**config.mk**
```make
export PLATFORM = asap7
export DESIGN_NAME = zbus_port_responder_flat
export DESIGN_NICKNAME = d
export VERILOG_FILES = /design/src/rtl/zbus_port_responder_if.sv /design/src/rtl/zbus_port_responder.sv /design/src/flat_wrapper.sv
export SDC_FILE = /design/constraint.sdc
export NUM_CORES = 1
export LEC_CHECK = 0
export BUFFER_PORTS_ARGS = -buffer_cell BUFx4_ASAP7_75t_R
export CAP_MARGIN = 40
export CORE_ASPECT_RATIO = 1.5
export CORE_MARGIN = 2
export CORE_UTILIZATION = 59
export CORNER = TC
export CTS_BUF_LIST = BUFx8_ASAP7_75t_R
export DETAILED_ROUTE_END_ITERATION = 8
export GPL_TIMING_DRIVEN = 0
export HOLD_SLACK_MARGIN = 15.0
export PLACE_DENSITY = 0.83
export SYNTH_ARGS = -nofsm -noshare
export SYNTH_HDL_FRONTEND = slang
export SYNTH_SLANG_ARGS = --single-unit
```
**constraint.sdc**
```tcl
# times in ps, capacitances in fF
create_clock -name fclk -period 300 [get_ports fclk]
set_input_delay 45 -clock fclk [delete_from_list [all_inputs] [get_ports fclk]]
set_output_delay 45 -clock fclk [all_outputs]
set_load 2 [all_outputs]
```
**src/rtl/zbus_port_responder_if.sv**
```systemverilog
// ZX-bus I/O port signal bundle: host-driven address, data and strobes,
// plus the responder's data return path and port-claim indication.
interface zbus_port_responder_if;
    logic [15:0] za;
    logic [7:0]  zd_in;
    logic [7:0]  zd_out;
    logic        zd_oe;
    logic        iorq_n;
    logic        rd_n;
    logic        wr_n;
    logic        m1_n;
    logic        iorqge;

    // Host side: drives address, write data and strobes
    modport master (
        output za, zd_in, iorq_n, rd_n, wr_n, m1_n,
        input  zd_out, zd_oe, iorqge
    );

    // Responder side: claims the port and returns read data
    modport slave (
        input  za, zd_in, iorq_n, rd_n, wr_n, m1_n,
        output zd_out, zd_oe, iorqge
    );
endinterface

```
**src/rtl/zbus_port_responder.sv**
```systemverilog
// ZX-bus I/O port responder. Bus strobes are asynchronous to fclk and pass
// through 2-flop synchronizers. A matching IN cycle returns rdata (latched
// when the read is recognised); a matching OUT cycle pushes the written
// byte into a small write FIFO drained by an internal consumer.
module zbus_port_responder #(
    parameter logic [15:0] PORT  = 16'h00EF,
    parameter logic [15:0] MASK  = 16'h00FF,
    parameter int          DEPTH = 4
) (
    input  logic                 fclk,
    input  logic                 rst_n,
    zbus_port_responder_if.slave bus,
    output logic [7:0]           wq_data,
    output logic                 wq_valid,
    input  logic                 wq_ready,
    input  logic [7:0]           rdata,
    output logic                 rd_done,
    output logic                 ovf,
    input  logic                 ovf_clr
);
    localparam int              AW       = $clog2(DEPTH);
    localparam int              ONE      = 1;
    localparam logic [AW-1:0]   PTR_ONE  = ONE[AW-1:0];
    localparam logic [AW:0]     CNT_ONE  = ONE[AW:0];
    localparam logic [AW:0]     FULL_CNT = DEPTH[AW:0];

    typedef enum logic [2:0] {
        IDLE,
        DECODE,
        READ,
        WRITE,
        WAIT_END
    } state_t;

    // ------------------------------------------------------------------
    // Strobe synchronizers: bit 0 iorq_n, 1 rd_n, 2 wr_n, 3 m1_n
    // ------------------------------------------------------------------
    logic [3:0] strobe_raw;
    logic [3:0] strobe_sync;

    assign strobe_raw = {bus.m1_n, bus.wr_n, bus.rd_n, bus.iorq_n};

    genvar gi;
    generate
        for (gi = 0; gi < 4; gi++) begin : g_sync
            logic s1_reg;
            logic s2_reg;
            // Two-flop synchronizer, idles at the inactive (high) level
            always_ff @(posedge fclk or negedge rst_n) begin
                if (!rst_n) begin
                    s1_reg <= 1'b1;
                    s2_reg <= 1'b1;
                end else begin
                    s1_reg <= strobe_raw[gi];
                    s2_reg <= s1_reg;
                end
            end
            assign strobe_sync[gi] = s2_reg;
        end
    endgenerate

    logic iorq_s;
    logic rd_s;
    logic wr_s;
    logic m1_s;

    assign iorq_s = strobe_sync[0];
    assign rd_s   = strobe_sync[1];
    assign wr_s   = strobe_sync[2];
    assign m1_s   = strobe_sync[3];

    // ------------------------------------------------------------------
    // Arming: the synchronizers come out of reset holding "idle", so the
    // first two samples are not real. Only after a genuine idle IORQ has
    // been seen may a new cycle be decoded; a cycle already running when
    // reset lifts is sent to WAIT_END instead.
    // ------------------------------------------------------------------
    logic [1:0] settle_reg;
    logic       armed_reg;

    // Count off the synchronizer fill, then arm on the first real idle IORQ
    always_ff @(posedge fclk or negedge rst_n) begin
        if (!rst_n) begin
            settle_reg <= 2'd0;
            armed_reg  <= 1'b0;
        end else begin
            if (settle_reg != 2'd2) begin
                settle_reg <= settle_reg + 2'd1;
            end
            if (settle_reg == 2'd2 && iorq_s) begin
                armed_reg <= 1'b1;
            end
        end
    end

    // ------------------------------------------------------------------
    // Bus-cycle FSM
    // ------------------------------------------------------------------
    state_t     state_reg;
    state_t     state_next;
    logic       iorqge_reg;
    logic       iorqge_next;
    logic       zd_oe_reg;
    logic       zd_oe_next;
    logic       rd_done_reg;
    logic       rd_done_next;
    logic [7:0] zd_out_reg;
    logic       load_rdata;
    logic       push;
    logic       addr_match;

    // Address is only looked at in DECODE, where IORQ is known to be active
    assign addr_match = ((bus.za & MASK) == (PORT & MASK));

    // State register
    always_ff @(posedge fclk or negedge rst_n) begin
        if (!rst_n) begin
            state_reg <= IDLE;
        end else begin
            state_reg <= state_next;
        end
    end

    // Next-state and registered-output decisions
    always_comb begin
        state_next   = state_reg;
        iorqge_next  = iorqge_reg;
        zd_oe_next   = 1'b0;
        rd_done_next = 1'b0;
        load_rdata   = 1'b0;
        push         = 1'b0;
        case (state_reg)
            IDLE: begin
                if (!iorq_s) begin
                    // Interrupt acknowledge or an unarmed cycle: ignore it
                    if (armed_reg && m1_s) begin
                        state_next = DECODE;
                    end else begin
                        state_next = WAIT_END;
                    end
                end
            end
            DECODE: begin
                if (iorq_s) begin
                    state_next  = IDLE;
                    iorqge_next = 1'b0;
                end else if (addr_match) begin
                    iorqge_next = 1'b1;
                    if (!rd_s) begin
                        state_next = READ;
                        zd_oe_next = 1'b1;
                        load_rdata = 1'b1;
                    end else if (!wr_s) begin
                        state_next = WRITE;
                    end
                end else begin
                    state_next  = WAIT_END;
                    iorqge_next = 1'b0;
                end
            end
            READ: begin
                if (iorq_s) begin
                    state_next   = IDLE;
                    iorqge_next  = 1'b0;
                    rd_done_next = 1'b1;
                end else begin
                    zd_oe_next = 1'b1;
                end
            end
            WRITE: begin
                push       = 1'b1;
                state_next = WAIT_END;
            end
            WAIT_END: begin
                if (iorq_s) begin
                    state_next  = IDLE;
                    iorqge_next = 1'b0;
                end
            end
            default: begin
                state_next  = IDLE;
                iorqge_next = 1'b0;
            end
        endcase
    end

    // Bus-facing outputs, released asynchronously by reset
    always_ff @(posedge fclk or negedge rst_n) begin
        if (!rst_n) begin
            iorqge_reg  <= 1'b0;
            zd_oe_reg   <= 1'b0;
            rd_done_reg <= 1'b0;
            zd_out_reg  <= 8'h00;
        end else begin
            iorqge_reg  <= iorqge_next;
            zd_oe_reg   <= zd_oe_next;
            rd_done_reg <= rd_done_next;
            if (load_rdata) begin
                zd_out_reg <= rdata;
            end
        end
    end

    assign bus.iorqge = iorqge_reg;
    assign bus.zd_oe  = zd_oe_reg;
    assign bus.zd_out = zd_out_reg;
    assign rd_done    = rd_done_reg;

    // ------------------------------------------------------------------
    // Write FIFO with a registered head entry
    // ------------------------------------------------------------------
    logic [7:0]    mem [DEPTH];
    logic [AW-1:0] wr_ptr_reg;
    logic [AW-1:0] rd_ptr_reg;
    logic [AW-1:0] rd_ptr_inc;
    logic [AW:0]   count_reg;
    logic [AW:0]   count_next;
    logic [7:0]    head_reg;
    logic [7:0]    head_next;
    logic          ovf_reg;
    logic          pop;
    logic          full;
    logic          push_ok;
    logic          ovf_set;

    assign wq_valid   = (count_reg != '0);
    assign pop        = wq_valid && wq_ready;
    assign full       = (count_reg == FULL_CNT);
    // A pop in the same cycle frees the slot, so a full FIFO still accepts
    assign push_ok    = push && (!full || pop);
    assign ovf_set    = push && full && !pop;
    assign rd_ptr_inc = rd_ptr_reg + PTR_ONE;

    // Storage array, no reset on the data
    always_ff @(posedge fclk) begin
        if (push_ok) begin
            mem[wr_ptr_reg] <= bus.zd_in;
        end
    end

    // Head and occupancy selection
    always_comb begin
        head_next  = head_reg;
        count_next = count_reg;
        if (pop) begin
            if (count_reg == CNT_ONE) begin
                // Byte arriving now becomes the head straight away
                if (push_ok) begin
                    head_next = bus.zd_in;
                end
            end else begin
                head_next = mem[rd_ptr_inc];
            end
        end else if (!wq_valid && push_ok) begin
            head_next = bus.zd_in;
        end
        case ({push_ok, pop})
            2'b10:   count_next = count_reg + CNT_ONE;
            2'b01:   count_next = count_reg - CNT_ONE;
            default: count_next = count_reg;
        endcase
    end

    // Pointers, occupancy, head register and sticky overflow
    always_ff @(posedge fclk or negedge rst_n) begin
        if (!rst_n) begin
            wr_ptr_reg <= '0;
            rd_ptr_reg <= '0;
            count_reg  <= '0;
            head_reg   <= 8'h00;
            ovf_reg    <= 1'b0;
        end else begin
            if (push_ok) begin
                wr_ptr_reg <= wr_ptr_reg + PTR_ONE;
            end
            if (pop) begin
                rd_ptr_reg <= rd_ptr_inc;
            end
            count_reg <= count_next;
            head_reg  <= head_next;
            if (ovf_set) begin
                ovf_reg <= 1'b1;
            end else if (ovf_clr) begin
                ovf_reg <= 1'b0;
            end
        end
    end

    assign wq_data = head_reg;
    assign ovf     = ovf_reg;

endmodule

```
**src/flat_wrapper.sv**
```systemverilog
// flat-port wrapper written by rule: the top's interface ports become plain ports
module zbus_port_responder_flat 
#(
    parameter logic [15:0] PORT  = 16'h00EF,
    parameter logic [15:0] MASK  = 16'h00FF,
    parameter int          DEPTH = 4
)
  (fclk, rst_n, wq_data, wq_valid, wq_ready, rdata, rd_done, ovf, ovf_clr, bus_za, bus_zd_in, bus_iorq_n, bus_rd_n, bus_wr_n, bus_m1_n, bus_zd_out, bus_zd_oe, bus_iorqge);
  zbus_port_responder_if bus_i ();
  input  logic fclk;
  input  logic rst_n;
  output logic [7:0] wq_data;
  output logic wq_valid;
  input  logic wq_ready;
  input  logic [7:0] rdata;
  output logic rd_done;
  output logic ovf;
  input  logic ovf_clr;
  input wire logic [$bits(bus_i.za)-1:0] bus_za;
  input wire logic [$bits(bus_i.zd_in)-1:0] bus_zd_in;
  input wire logic [$bits(bus_i.iorq_n)-1:0] bus_iorq_n;
  input wire logic [$bits(bus_i.rd_n)-1:0] bus_rd_n;
  input wire logic [$bits(bus_i.wr_n)-1:0] bus_wr_n;
  input wire logic [$bits(bus_i.m1_n)-1:0] bus_m1_n;
  output wire logic [$bits(bus_i.zd_out)-1:0] bus_zd_out;
  output wire logic [$bits(bus_i.zd_oe)-1:0] bus_zd_oe;
  output wire logic [$bits(bus_i.iorqge)-1:0] bus_iorqge;
  assign bus_i.za = bus_za;
  assign bus_i.zd_in = bus_zd_in;
  assign bus_i.iorq_n = bus_iorq_n;
  assign bus_i.rd_n = bus_rd_n;
  assign bus_i.wr_n = bus_wr_n;
  assign bus_i.m1_n = bus_m1_n;
  assign bus_zd_out = bus_i.zd_out;
  assign bus_zd_oe = bus_i.zd_oe;
  assign bus_iorqge = bus_i.iorqge;
  zbus_port_responder #(.PORT(PORT), .MASK(MASK), .DEPTH(DEPTH)) u_core (.fclk(fclk), .rst_n(rst_n), .bus(bus_i), .wq_data(wq_data), .wq_valid(wq_valid), .wq_ready(wq_ready), .rdata(rdata), .rd_done(rd_done), .ovf(ovf), .ovf_clr(ovf_clr));
endmodule
```
# Yosys cells after proc, flatten, opt, wreduce, memory -nomap -nowiden
# Memories as Yosys holds them, arrays and structs flattened.
# Cells that the tools add are included.
totals:
  ff_bits: 41
  latchBits: 0
  mem_bits_rw: 32
  rom_bits: 0
  in_bits: 40
  out_inout_bits: 21
  word_cells: 93
  n_memories: 1
mem_list:
  columns: ["memory", "depth", "word_bits", "rd", "rd_ports_with_merged_regs", "wr", "line", "source"]
  rows:
  - ["u_core.mem", 4, 8, 1, 0, 1, "zbus_port_responder.sv:212", "logic [7:0] mem [DEPTH];"]
op_classes:
  addsub: 5
  n_mul: 0
  n_div: 0
  magnitude_cmp: 0
  n_eq_ne: 15
  shifts: 0
  n_mux: 30
  n_bitwise: 1
  reduce_logical: 21
op_table:
  columns: ["cell", "count"]
  rows:
  - ["8-bit 2-to-1 mux", 4]
  - ["3-bit 2-to-1 mux", 7]
  - ["1-bit 2-to-1 mux", 15]
  - ["3-bit case mux with 4 select lines", 1]
  - ["8-bit equality test (second input constant)", 1]
  - ["1-bit logical AND", 7]
  - ["2-bit by 1-bit adder with 2-bit output (second input constant)", 3]
  - ["3-bit by 1-bit equality test with 1-bit output (second input constant)", 2]
  - ["3-bit by 2-bit equality test with 1-bit output (second input constant)", 2]
  - ["3-bit equality test (second input constant)", 2]
  - ["3-bit case mux with 2 select lines", 1]
  - ["2-bit nonzero test", 3]
  - ["5-bit by 4-bit != test with 1-bit output (second input constant)", 1]
  - ["2-bit equality test (second input constant)", 2]
  - ["2-bit != test (second input constant)", 2]
  - ["2-bit AND reduction", 2]
  - ["2-bit OR reduction", 2]
  - ["3-bit by 1-bit adder with 3-bit output (second input constant)", 1]
  - ["1-bit zero test", 3]
  - ["3-bit zero test", 1]
  - ["3-bit != test (second input constant)", 1]
  - ["1-bit case mux with 3 select lines", 1]
  - ["3-bit AND reduction", 1]
  - ["3-bit nonzero test", 1]
  - ["other kinds (6)", 6]

# Depth between registers and ports, before layout
# Gate-level depths: netlist of the first run.
depth:
  depth_word: 7
  mapped_depth: 6
  ltp_nobuf: 4

# Worst setup path after synthesis of the first run
# OpenSTA, ideal clock, no wires.
synth_timing:
  kind: "register to register"
  from: "register u_core.state_reg[0]"
  to: "register u_core.wr_ptr_reg[1]"
  setup_ps: 25.8
  arrival_ps: 205.3
  t_required_ps: 274.2
  setup_slack_ps: 68.9
  path_stages_with_launch: 7
  n_path_buf: 2
  period_less_slack_ps: 231.1
  path_cell_list: "DFFASRHQNx1 -> BUFx6f -> NOR2x2 -> AND2x4 -> BUFx3 -> AND3x2 -> XNOR2x1"
synth_between:
  elab_chain_len: 3
synth_rtl:
  columns: ["item", "line", "source"]
  rows:
  - ["start: declaration", "zbus_port_responder.sv:99", "state_t state_reg;"]
  - ["start signal: assignment", "zbus_port_responder.sv:120", "state_reg <= state_next;"]
  - ["3-bit by 2-bit equality test with 1-bit output", "zbus_port_responder.sv:132", "case (state_reg)"]
  - ["1-bit 2-to-1 mux", "zbus_port_responder.sv:132", null]
  - ["1-bit logical AND", "zbus_port_responder.sv:230", "assign push_ok = push && (!full || pop);"]
  - ["end signal: assignment", "zbus_port_responder.sv:274", "wr_ptr_reg <= wr_ptr_reg + PTR_ONE;"]
  - ["end: declaration", "zbus_port_responder.sv:213", "logic [AW-1:0] wr_ptr_reg;"]
# Every way passes these cells.
# A chain may end at the register's enable or synchronous reset.

# Final worst setup path of the first run
layout_timing:
  from: "register u_core.count_reg[1]"
  to: "output wq_valid"
layout_between:
  elab_chain_len: 1
layout_rtl:
  columns: ["item", "line", "source"]
  rows:
  - ["start: declaration", "zbus_port_responder.sv:216", "logic [AW:0] count_reg;"]
  - ["start signal: assignment", "zbus_port_responder.sv:279", "count_reg <= count_next;"]
  - ["3-bit nonzero test", "zbus_port_responder.sv:226", "assign wq_valid = (count_reg != '0);"]
  - ["end: declaration", "flat_wrapper.sv:13", "output logic wq_valid;"]
# Every way passes these cells.

==> flow_metrics.env, run 1 <==
export IMPL_outcome="completed"
export IMPL_slew_headroom_pct=63.7
export IMPL_die_w_um=11.9
export IMPL_fin_crit_sh_pct=86.7
export IMPL_finClkSkew_ps=3.14
export IMPL_cellLeakagePower_nw=56.5
export IMPL_grt_pass1_wl_um=1910
export IMPL_num_rows=43
export IMPL_setup_tns_ps=0
export IMPL_critPathKind="reg2out"
export IMPL_critPathCaptureType="output pin"
export IMPL_vias=3984
export IMPL_slew_viol_final=0
export IMPL_synth_seq_cells=73
export IMPL_yosysSeqAreaShare_pct=45.6
export IMPL_cts_sinks=73
export IMPL_clockBufferDepth=2
export IMPL_syn_area_um2=54.5
export IMPL_cp_arrival_ps=215
export IMPL_wire_per_inst_um=2.01
export IMPL_grt_setup_unrepaired="false"
export IMPL_comb_power_share_pct=42.2
export IMPL_routed_wl_um=1190
export IMPL_htreeDepth=3
export IMPL_synthCells=389
export IMPL_grt_max_degree=42
export IMPL_dr_pass1_iters=4
export IMPL_p_total_mw=1.14
export IMPL_max_cap_violations=0
export IMPL_drive_gt1_share_pct=41.0
export IMPL_max_freq_mhz=3840
export IMPL_p_sw_share_pct=34.1
export IMPL_crit_fanout=10
export IMPL_cp_data_required_time_ps=255
export IMPL_largest_register_ff_count=32
export IMPL_period_needed_ps=260
export IMPL_ant_nets=0
export IMPL_gp_congestion=0.591
export IMPL_drt_iter0_markers=165
export IMPL_hold_violations=0
export IMPL_start_util_pct=60.4
export IMPL_area_delta_synth_final_pct=22.2
export IMPL_synth_warnings=1
export IMPL_grt_overflow_total=0
export IMPL_crit_path_start_kind="register"
export IMPL_ir_drop_mv=6.19
export IMPL_dr_wl_m3_um=647
export IMPL_drc=0
export IMPL_p_int_mw=0.754
export IMPL_antenna_cells=0
export IMPL_die_h_um=15.8
export IMPL_power_switching_mw=0.389
export IMPL_synth_area_per_cell_um2=0.140
export IMPL_coreArea_um2=90.3
export IMPL_ctsRootBufferMaster="BUFx8"
export IMPL_max_slew_worst_pin_slew_ps=116
export IMPL_topRoutingLayerUsed="M5"
export IMPL_dieArea_um2=187
export IMPL_wl_m2_um=377
export IMPL_hpwl_um=892
export IMPL_cts_resized_gates=0
export IMPL_synth_ff_type="DFFASRHQNx1"
export IMPL_m4_wirelength_um=122
export IMPL_pin_count=61
export IMPL_slowest_delay_ps=59
export IMPL_nNetsFinal=540
export IMPL_clockPowerShare_pct=18.5
export IMPL_grt_usage_pct=7.95
export IMPL_path_cells="BUFx6f > AND3x1 > INVx1 > BUFx4"
export IMPL_ys_types=43
export IMPL_io_buffers=51
export IMPL_hp_class="in2reg"
export IMPL_critPathSlowestCell="DFFASRHQNx1"
export IMPL_numCtsBuffers=9
export IMPL_avgViaCountPerCell=6.74
export IMPL_tritoncts="built"
export IMPL_clk_pin_slew_ps=15
export IMPL_p_per_area_nw_per_um2=17200
export IMPL_nFillCells=454
export IMPL_seqPwrFrac_pct=39.3
export IMPL_grt_pass1_vias=3742
export IMPL_setup_viol=0
export IMPL_clk_latency_ps=54
export IMPL_async_flop_share_pct=56.2
per-stage QoR:
| step | instances | setup WS, ps | util, % | hold slack, ps | cell area (um2) |
|---|---|---|---|---|---|
| 6_report | 591 | 39.9 | 73.8 | 17.8 | 66.6 |
| 5_1_grt | 591 | 29.5 | 73.8 | 15.3 | 66.6 |
| 4_1_cts | 588 | 37.0 | 73.6 | 15.5 | 66.4 |
| 3_5_place_dp | 566 | 46.5 | 70.9 | 47.6 | 64.0 |
| 3_3_place_gp | 566 | 48.3 | 70.9 | 47.0 | 64.0 |
| 2_1_floorplan | 429 | 68.9 | - | 18.3 | 56.3 |
critical path, delay by kind of cell (launching register included):
family / cells / cell delay (ps)
and+or+nand+nor: 1 / 37
buffers and inverters: 3 / 65
DFF: 1 / 59
per-layer routing:
metal  vias up  global-route usage, %
M1        1550                      -
M2        2126                   15.6
M3         277                   17.5
M4          31                   2.79
M5           0                   2.55
M6           0                      0
M7           -                      0
placed cells by master (no fill, tap or decap), types with 19 or more instances in the layout:
master | Yosys | routed
OA21x2 | 31 | 31
OR5x1 | 24 | 24
DFFASRHQNx1 | 41 | 41
BUFx2 | 10 | 19
NAND2x1 | 21 | 21
BUFx4 | 0 | 51
OA211x2 | 25 | 25
DFFHQNx1 | 32 | 32
TIEHIx1 | 1 | 41
INVx1 | 68 | 71
cells by family (layout without fill, tap and decap cells):
kind of cell / Yosys count / after routing / synth area share, %
XOR/XNOR: 4 / 4 / 1.20
AND/OR/NAND/NOR: 111 / 111 / 21.1
buffers and inverters: 101 / 177 / 11.6
AO/OA/AOI/OAI: 99 / 99 / 20.4
other: 1 / 41 / 0.0802
flip-flops: 73 / 73 / 45.6
final timing paths:
| path | from | cells past startpoint | to | slack [ps] |
|---|---|---|---|---|
| max in group asynchronous | rst_n | 2 | u_core.g_sync[1].s2_reg$_DFF_PN1_ | 211 |
| max | u_core.count_reg[1]$_DFFE_PN0P_ | 4 | wq_valid | 40 |
| min reg2reg | u_core.g_sync[2].s1_reg$_DFF_PN1_ | 1 | u_core.g_sync[2].s2_reg$_DFF_PN1_ | 46 |
| max reg2reg | u_core.state_reg[2]$_DFFE_PN0P_ | 4 | u_core.wq_data[0]$_DFFE_PN0P_ | 42 |
| min | bus_wr_n | 2 | u_core.g_sync[2].s1_reg$_DFF_PN1_ | 18 |
| min in group asynchronous | rst_n | 2 | u_core.wq_data[1]$_DFFE_PN0P_ | 20 |
power groups by stage:
stage | logic (mW) | registers [mW] | clock network (mW)
after detailed placement | 0.476 | 0.457 | 0
final | 0.482 | 0.449 | 0.211
after CTS | 0.480 | 0.449 | 0.213
after global routing | 0.503 | 0.455 | 0.223
after global placement | 0.470 | 0.455 | 0
after floorplan | 0.381 | 0.450 | 0
cells in the mapped netlist, types with 11 or more instances:
master | number | area (um2)
AO21x2 | 15 | 1.53
NAND2x1 | 21 | 1.84
OR3x1 | 15 | 1.31
OA21x2 | 31 | 3.16
AND4x1 | 14 | 1.43
DFFASRHQNx1 | 41 | 15.5
DFFHQNx1 | 32 | 9.33
INVx1 | 68 | 2.97
OR5x1 | 24 | 2.80
AO21x1 | 11 | 0.962
OA211x2 | 25 | 2.92
BUFx6f | 12 | 1.75
layout make-up:
cell class	count	area, um2	share of cell area (%)
plain buffers	28	3.03	4.55
multi-input cells	214	23.3	34.9
repair buffers	60	5.86	8.79
inverters	73	3.31	4.97
clock buffers	9	1.57	2.36
clock inverters	7	0.408	0.613
tie cells	41	1.79	2.69
well taps	86	2.51	3.76
flip-flops and latches	73	24.9	37.3
repair_timing:
action | 4_1_cts | 5_1_grt
hold endpoints to repair | 19 | 3
setup buffers | 0 | 0
hold buffers | 6 | 3
(Power assumes the default switching activity.)
==> inputs of run 2 (changes only) <==
Settings changed: CELL_PAD_IN_SITES_DETAIL_PLACEMENT from default to 0, CELL_PAD_IN_SITES_GLOBAL_PLACEMENT from default to 1, CORE_UTILIZATION 59 to 47, PLACE_DENSITY 0.83 to default, PLACE_DENSITY_LB_ADDON from default to 0.1.
==> flow_metrics.env, run 2 (synthesis gave the netlist of run 1 again) <==
export IMPL_outcome="completed"
export IMPL_die_w_um=12.8
export IMPL_clk_pin_slew_ps=16
export IMPL_clockPowerShare_pct=19.4
export IMPL_finClkSkew_ps=3.12
export IMPL_routed_wl_um=1210
export IMPL_ir_drop_mv=3.76
export IMPL_start_util_pct=48.4
export IMPL_reg2regPathDepth=4
export IMPL_cp_arrival_ps=297
export IMPL_crit_path_start_kind="register"
export IMPL_wire_per_inst_um=2.02
export IMPL_grt_pass1_wl_um=1890
export IMPL_tritoncts="built"
export IMPL_hold_depth=3
export IMPL_slew_headroom_pct=62.3
export IMPL_ctsRootBufferMaster="BUFx8"
export IMPL_wl_m2_um=401
export IMPL_cp_data_required_time_ps=335
export IMPL_ant_nets=0
export IMPL_vias=3968
export IMPL_r2r_slack_ps=38
export IMPL_final_common_cell="INVx1"
export IMPL_cts_resized_gates=0
export IMPL_dr_wl_m3_um=645
export IMPL_m4_wirelength_um=98
export IMPL_antenna_cells=0
export IMPL_dieArea_um2=220
export IMPL_slew_viol_final=0
export IMPL_coreArea_um2=113
export IMPL_max_cap_violations=0
export IMPL_area_delta_synth_final_pct=23.1
export IMPL_ctsHoldBuffers=9
export IMPL_final_cell_mix="INVx1 (70), BUFx4 (51), DFFASRHQNx1 (41), TIEHIx1 (41), DFFHQNx1 (32)"
export IMPL_htreeDepth=3
export IMPL_hp_start="ovf_clr"
export IMPL_slowest_delay_ps=77
export IMPL_p_int_mw=0.764
export IMPL_largest_register_ff_count=32
export IMPL_p_per_area_nw_per_um2=17100
export IMPL_drc=0
export IMPL_critPathKind="reg2reg"
export IMPL_nNetsFinal=541
export IMPL_cts_sinks=73
export IMPL_cellLeakagePower_nw=56.8
export IMPL_power_switching_mw=0.385
export IMPL_clk_latency_ps=53
export IMPL_dr_pass1_iters=4
export IMPL_grt_overflow_total=0
export IMPL_placed_cells=576
export IMPL_grt_setup_unrepaired="false"
export IMPL_max_freq_mhz=3820
export IMPL_grt_pass1_vias=3728
export IMPL_worst_path_buf_inv=1
export IMPL_hold_end="u_core.ovf$_DFFE_PN0P_"
export IMPL_seqPwrFrac_pct=39.0
export IMPL_r2r_start="u_core.state_reg[2]$_DFFE_PN0P_"
export IMPL_whs_ps=20.2
export IMPL_r2r_end="u_core.wq_data[0]$_DFFE_PN0P_"
export IMPL_num_rows=48
export IMPL_setup_viol=0
export IMPL_gp_congestion=0.583
export IMPL_pin_count=61
export IMPL_path_cells="BUFx3 > AO21x1 > NAND2x1 > AO22x2"
export IMPL_hold_violations=0
export IMPL_period_needed_ps=262
export IMPL_grt_max_degree=42
export IMPL_grt_usage_pct=6.76
export IMPL_critPathSlowestCell="DFFASRHQNx1"
export IMPL_critPathCaptureType="register"
export IMPL_final_core_util_pct=59.6
export IMPL_crit_fanout=10
export IMPL_critPathTopFamily="compound AO/OA/AOI/OAI gates"
export IMPL_cts_setup_buffers=0
export IMPL_clockBufferDepth=2
export IMPL_fin_crit_sh_pct=87.3
export IMPL_finalNonFillerCells=602
export IMPL_die_h_um=17.2
export IMPL_comb_power_share_pct=41.6
export IMPL_avgViaCountPerCell=6.59
export IMPL_hpwl_um=928
export IMPL_drive_gt1_share_pct=41.3
export IMPL_io_buffers=51
export IMPL_p_sw_share_pct=33.5
export IMPL_numCtsBuffers=9
export IMPL_hp_class="in2reg"
export IMPL_setup_tns_ps=0
export IMPL_drt_iter0_markers=125
export IMPL_max_slew_worst_pin_slew_ps=121
run 2: metal layers:
metal / global-route usage, % / vias to the layer above / share of wire (%)
M4: 2.52 / 50 / 8.1
M2: 12.5 / 2161 / 33
M6: 0 / 0 / 0
M7: 0 / - / 0
M5: 3.11 / 0 / 5.7
M3: 14.7 / 205 / 53
M1: - / 1552 / -
run 2: power by group through the flow:
stage | Clock, mW | Sequential (mW) | Combinational, mW
floorplan | 0 | 0.450 | 0.381
global placement | 0 | 0.456 | 0.474
detailed placement | 0 | 0.456 | 0.477
CTS | 0.225 | 0.449 | 0.481
global route | 0.235 | 0.453 | 0.505
finish | 0.223 | 0.448 | 0.479
run 2: layout make-up:
cell class	instances	area, um2
multi-input cells	214	23.3
repair buffers	61	5.93
tie cells	41	1.79
fillers	638	45.5
inverters	73	3.31
plain buffers	28	3.03
clock inverters	6	0.365
clock buffers	10	1.75
flip-flops and latches	73	24.9
well taps	96	2.80
run 2: per-stage QoR:
stage / instance area (um2) / total power [mW] / setup slack [ps]
6_report: 67.1 / 1.15 / 38.1
3_5_place_dp: 64.3 / 0.933 / 42.8
3_3_place_gp: 64.3 / 0.929 / 44.1
4_1_cts: 67.1 / 1.15 / 39.7
5_1_grt: 67.1 / 1.19 / 31.0
2_1_floorplan: 56.3 / 0.831 / 68.9
run 2: worst register-to-register path: stages (launching register included):
cell and delay (ps):
DFFASRHQNx1 77, BUFx3 38, AO21x1 45, NAND2x1 48
AO22x2 36
run 2: worst max path at each step:
stage                                    start                          endpoint  slack (ps)  depth (start not counted)
3_3_place_gp   u_core.state_reg[2]$_DFFE_PN0P_     u_core.wq_data[4]$_DFFE_PN0P_          44                          4
2_1_floorplan  u_core.state_reg[0]$_DFFE_PN0P_  u_core.wr_ptr_reg[1]$_DFFE_PN0P_          69                          6
4_1_cts        u_core.count_reg[1]$_DFFE_PN0P_                          wq_valid          40                          4
6_report       u_core.state_reg[2]$_DFFE_PN0P_     u_core.wq_data[0]$_DFFE_PN0P_          38                          4
5_1_grt        u_core.state_reg[2]$_DFFE_PN0P_     u_core.wq_data[2]$_DFFE_PN0P_          31                          4
3_5_place_dp   u_core.state_reg[2]$_DFFE_PN0P_     u_core.wq_data[3]$_DFFE_PN0P_          43                          4
==> inputs of run 3 (changes only) <==
Settings changed: ABC_AREA from default to 1, CORE_UTILIZATION 47 to 48.
==> flow_metrics.env, run 3 <==
export IMPL_final_cell_mix="NAND2x1 (75), BUFx4 (52), INVx1 (46)"
export IMPL_async_flop_share_pct=56.2
export IMPL_period_needed_ps=287
export IMPL_r2r_end="u_core.mem[2][1]$_DFFE_PP_"
export IMPL_tritoncts="built"
export IMPL_max_cap_violations=0
export IMPL_coreArea_um2=113
export IMPL_yosysSeqAreaShare_pct=44.5
export IMPL_grt_usage_pct=5.66
export IMPL_grt_overflow_total=0
export IMPL_slew_viol_final=0
export IMPL_crit_path_start_kind="register"
export IMPL_critPathCaptureType="register"
export IMPL_crit_end="u_core.mem[2][1]$_DFFE_PP_"
export IMPL_grt_pass1_vias=3365
export IMPL_ys_types=32
export IMPL_slew_headroom_pct=59.6
export IMPL_io_buffers=52
export IMPL_hp_class="in2async"
export IMPL_gp_congestion=0.544
export IMPL_finClkSkew_ps=3.09
export IMPL_vias=3436
export IMPL_synth_seq_cells=73
export IMPL_r2r_slack_ps=13
export IMPL_avgViaCountPerCell=5.73
export IMPL_setup_viol=0
export IMPL_routed_wl_um=984
export IMPL_cts_resized_gates=0
export IMPL_p_per_area_nw_per_um2=14400
export IMPL_synth_area_leaders="DFFASRHQNx1 (28%), DFFHQNx1 (17%), NAND2x1 (12%)"
export IMPL_grt_setup_unrepaired="false"
export IMPL_wire_per_inst_um=1.64
export IMPL_grt_pass1_wl_um=1630
export IMPL_syn_area_um2=55.9
export IMPL_grt_max_degree=42
export IMPL_synth_area_leader_cell="DFFASRHQNx1"
export IMPL_clockBufferDepth=2
export IMPL_ir_drop_mv=4.13
export IMPL_cts_sinks=73
export IMPL_cp_data_required_time_ps=340
export IMPL_setup_tns_ps=0
export IMPL_numCtsBuffers=9
export IMPL_r2r_start="u_core.state_reg[1]$_DFFE_PN0P_"
export IMPL_clk_latency_ps=53
export IMPL_hpwl_um=797
export IMPL_synth_area_per_cell_um2=0.143
export IMPL_ant_nets=0
export IMPL_nFillCells=651
export IMPL_ctsHoldBuffers=6
export IMPL_drc=0
export IMPL_ctsRootBufferMaster="BUFx8"
export IMPL_drt_iter0_markers=72
export IMPL_max_slew_worst_pin_slew_ps=129
export IMPL_fin_crit_sh_pct=95.5
export IMPL_crit_fanout=10
export IMPL_synthCells=390
export IMPL_synth_most_common_cell="NAND2x1"
export IMPL_largest_register_ff_count=32
export IMPL_synth_warnings=1
export IMPL_antenna_cells=0
export IMPL_die_h_um=17.2
export IMPL_dieArea_um2=221
export IMPL_cts_setup_buffers=0
export IMPL_nNetsFinal=539
export IMPL_htreeDepth=3
export IMPL_hold_violations=0
export IMPL_start_util_pct=49.3
export IMPL_clk_pin_slew_ps=16
export IMPL_crit_start="u_core.state_reg[1]$_DFFE_PN0P_"
export IMPL_reg2regPathDepth=6
export IMPL_multi_input_area_um2=26.8
export IMPL_dr_pass1_iters=3
export IMPL_max_freq_mhz=3490
export IMPL_outcome="completed"
export IMPL_yosysTopAreaCellShare_pct=27.8
export IMPL_synth_top_cells_by_count="NAND2x1 (75), INVx1 (42), DFFASRHQNx1 (41)"
export IMPL_critPathKind="reg2reg"
export IMPL_synth_ff_type="DFFASRHQNx1"
export IMPL_cellLeakagePower_nw=57.6
export IMPL_cp_arrival_ps=327
export IMPL_final_core_util_pct=60.3
export IMPL_drive_gt1_share_pct=32.3
export IMPL_final_common_cell="NAND2x1"
export IMPL_seq_area_um2=24.9
export IMPL_num_rows=48
export IMPL_area_delta_synth_final_pct=22.3
export IMPL_pin_count=61
export IMPL_die_w_um=12.8
## run 3: cell families after synthesis
| group | synth area share [%] |
|---|---|
| other | 0.0782 |
| DFF | 44.5 |
| AOI/OAI and AO/OA | 17.3 |
| and+or+nand+nor | 28.3 |
| buffers and inverters | 7.51 |
| xor gates and xnor gates | 2.29 |
## run 3: worst min-delay path by stage
stage | to | depth (start not counted) | start | slack (ps)
floorplan | u_core.g_sync[0].s1_reg$_DFF_PN1_ | 0 | rst_n | 18
global placement | u_core.g_sync[2].s2_reg$_DFF_PN1_ | 1 | u_core.g_sync[2].s1_reg$_DFF_PN1_ | 47
detailed placement | u_core.g_sync[0].s2_reg$_DFF_PN1_ | 1 | u_core.g_sync[0].s1_reg$_DFF_PN1_ | 48
CTS | u_core.g_sync[0].s1_reg$_DFF_PN1_ | 2 | bus_iorq_n | 17
global route | u_core.g_sync[1].s1_reg$_DFF_PN1_ | 2 | bus_rd_n | 15
finish | u_core.bus.zd_out[5]$_DFFE_PN0P_ | 2 | rst_n | 18
## run 3: where the power goes
part,internal [mW],switching (mW)
Clock,0.127,0.0980
Combinational,0.183,0.248
Sequential,0.308,0.0206
## run 3: metrics by stage
stage	setup WS, ps	hold WS (ps)	total power [mW]	area, um2	std cells
detailed placement	11.3	47.6	0.771	65.8	578
floorplan	36.7	18.3	0.686	57.7	430
global placement	15.3	47.3	0.768	65.8	578
finish	13.5	18.0	0.986	68.4	600
CTS	11.6	16.8	0.994	68.4	600
global route	0.497	15.3	1.02	68.4	600
## run 3: critical path, cell delays in order (launching register included)
cell	delay, ps
DFFASRHQNx1	86
INVx4	23
NAND3x2	31
NOR2x2	35
NAND2x2	41
BUFx12f	30
OA21x2	21
## run 3: layer usage
| metal | wire length, um | vias to the layer above | global-route usage (%) |
|---|---|---|---|
| M1 | - | 1405 | - |
| M2 | 372 | 1892 | 11.1 |
| M3 | 528 | 104 | 12.5 |
| M4 | 52 | 35 | 1.81 |
| M5 | 31 | 0 | 1.87 |
| M6 | 0 | 0 | 0 |
| M7 | 0 | - | 0 |
## run 3: cell type report
class | count | share of cell area [%]
multi-input cells | 254 | 39.2
flip-flops and latches | 73 | 36.4
clock inverters | 5 | 0.341
well taps | 96 | 4.09
plain buffers | 14 | 2.75
clock buffers | 11 | 2.82
inverters | 48 | 3.39
repair buffers | 58 | 8.40
tie cells | 41 | 2.62
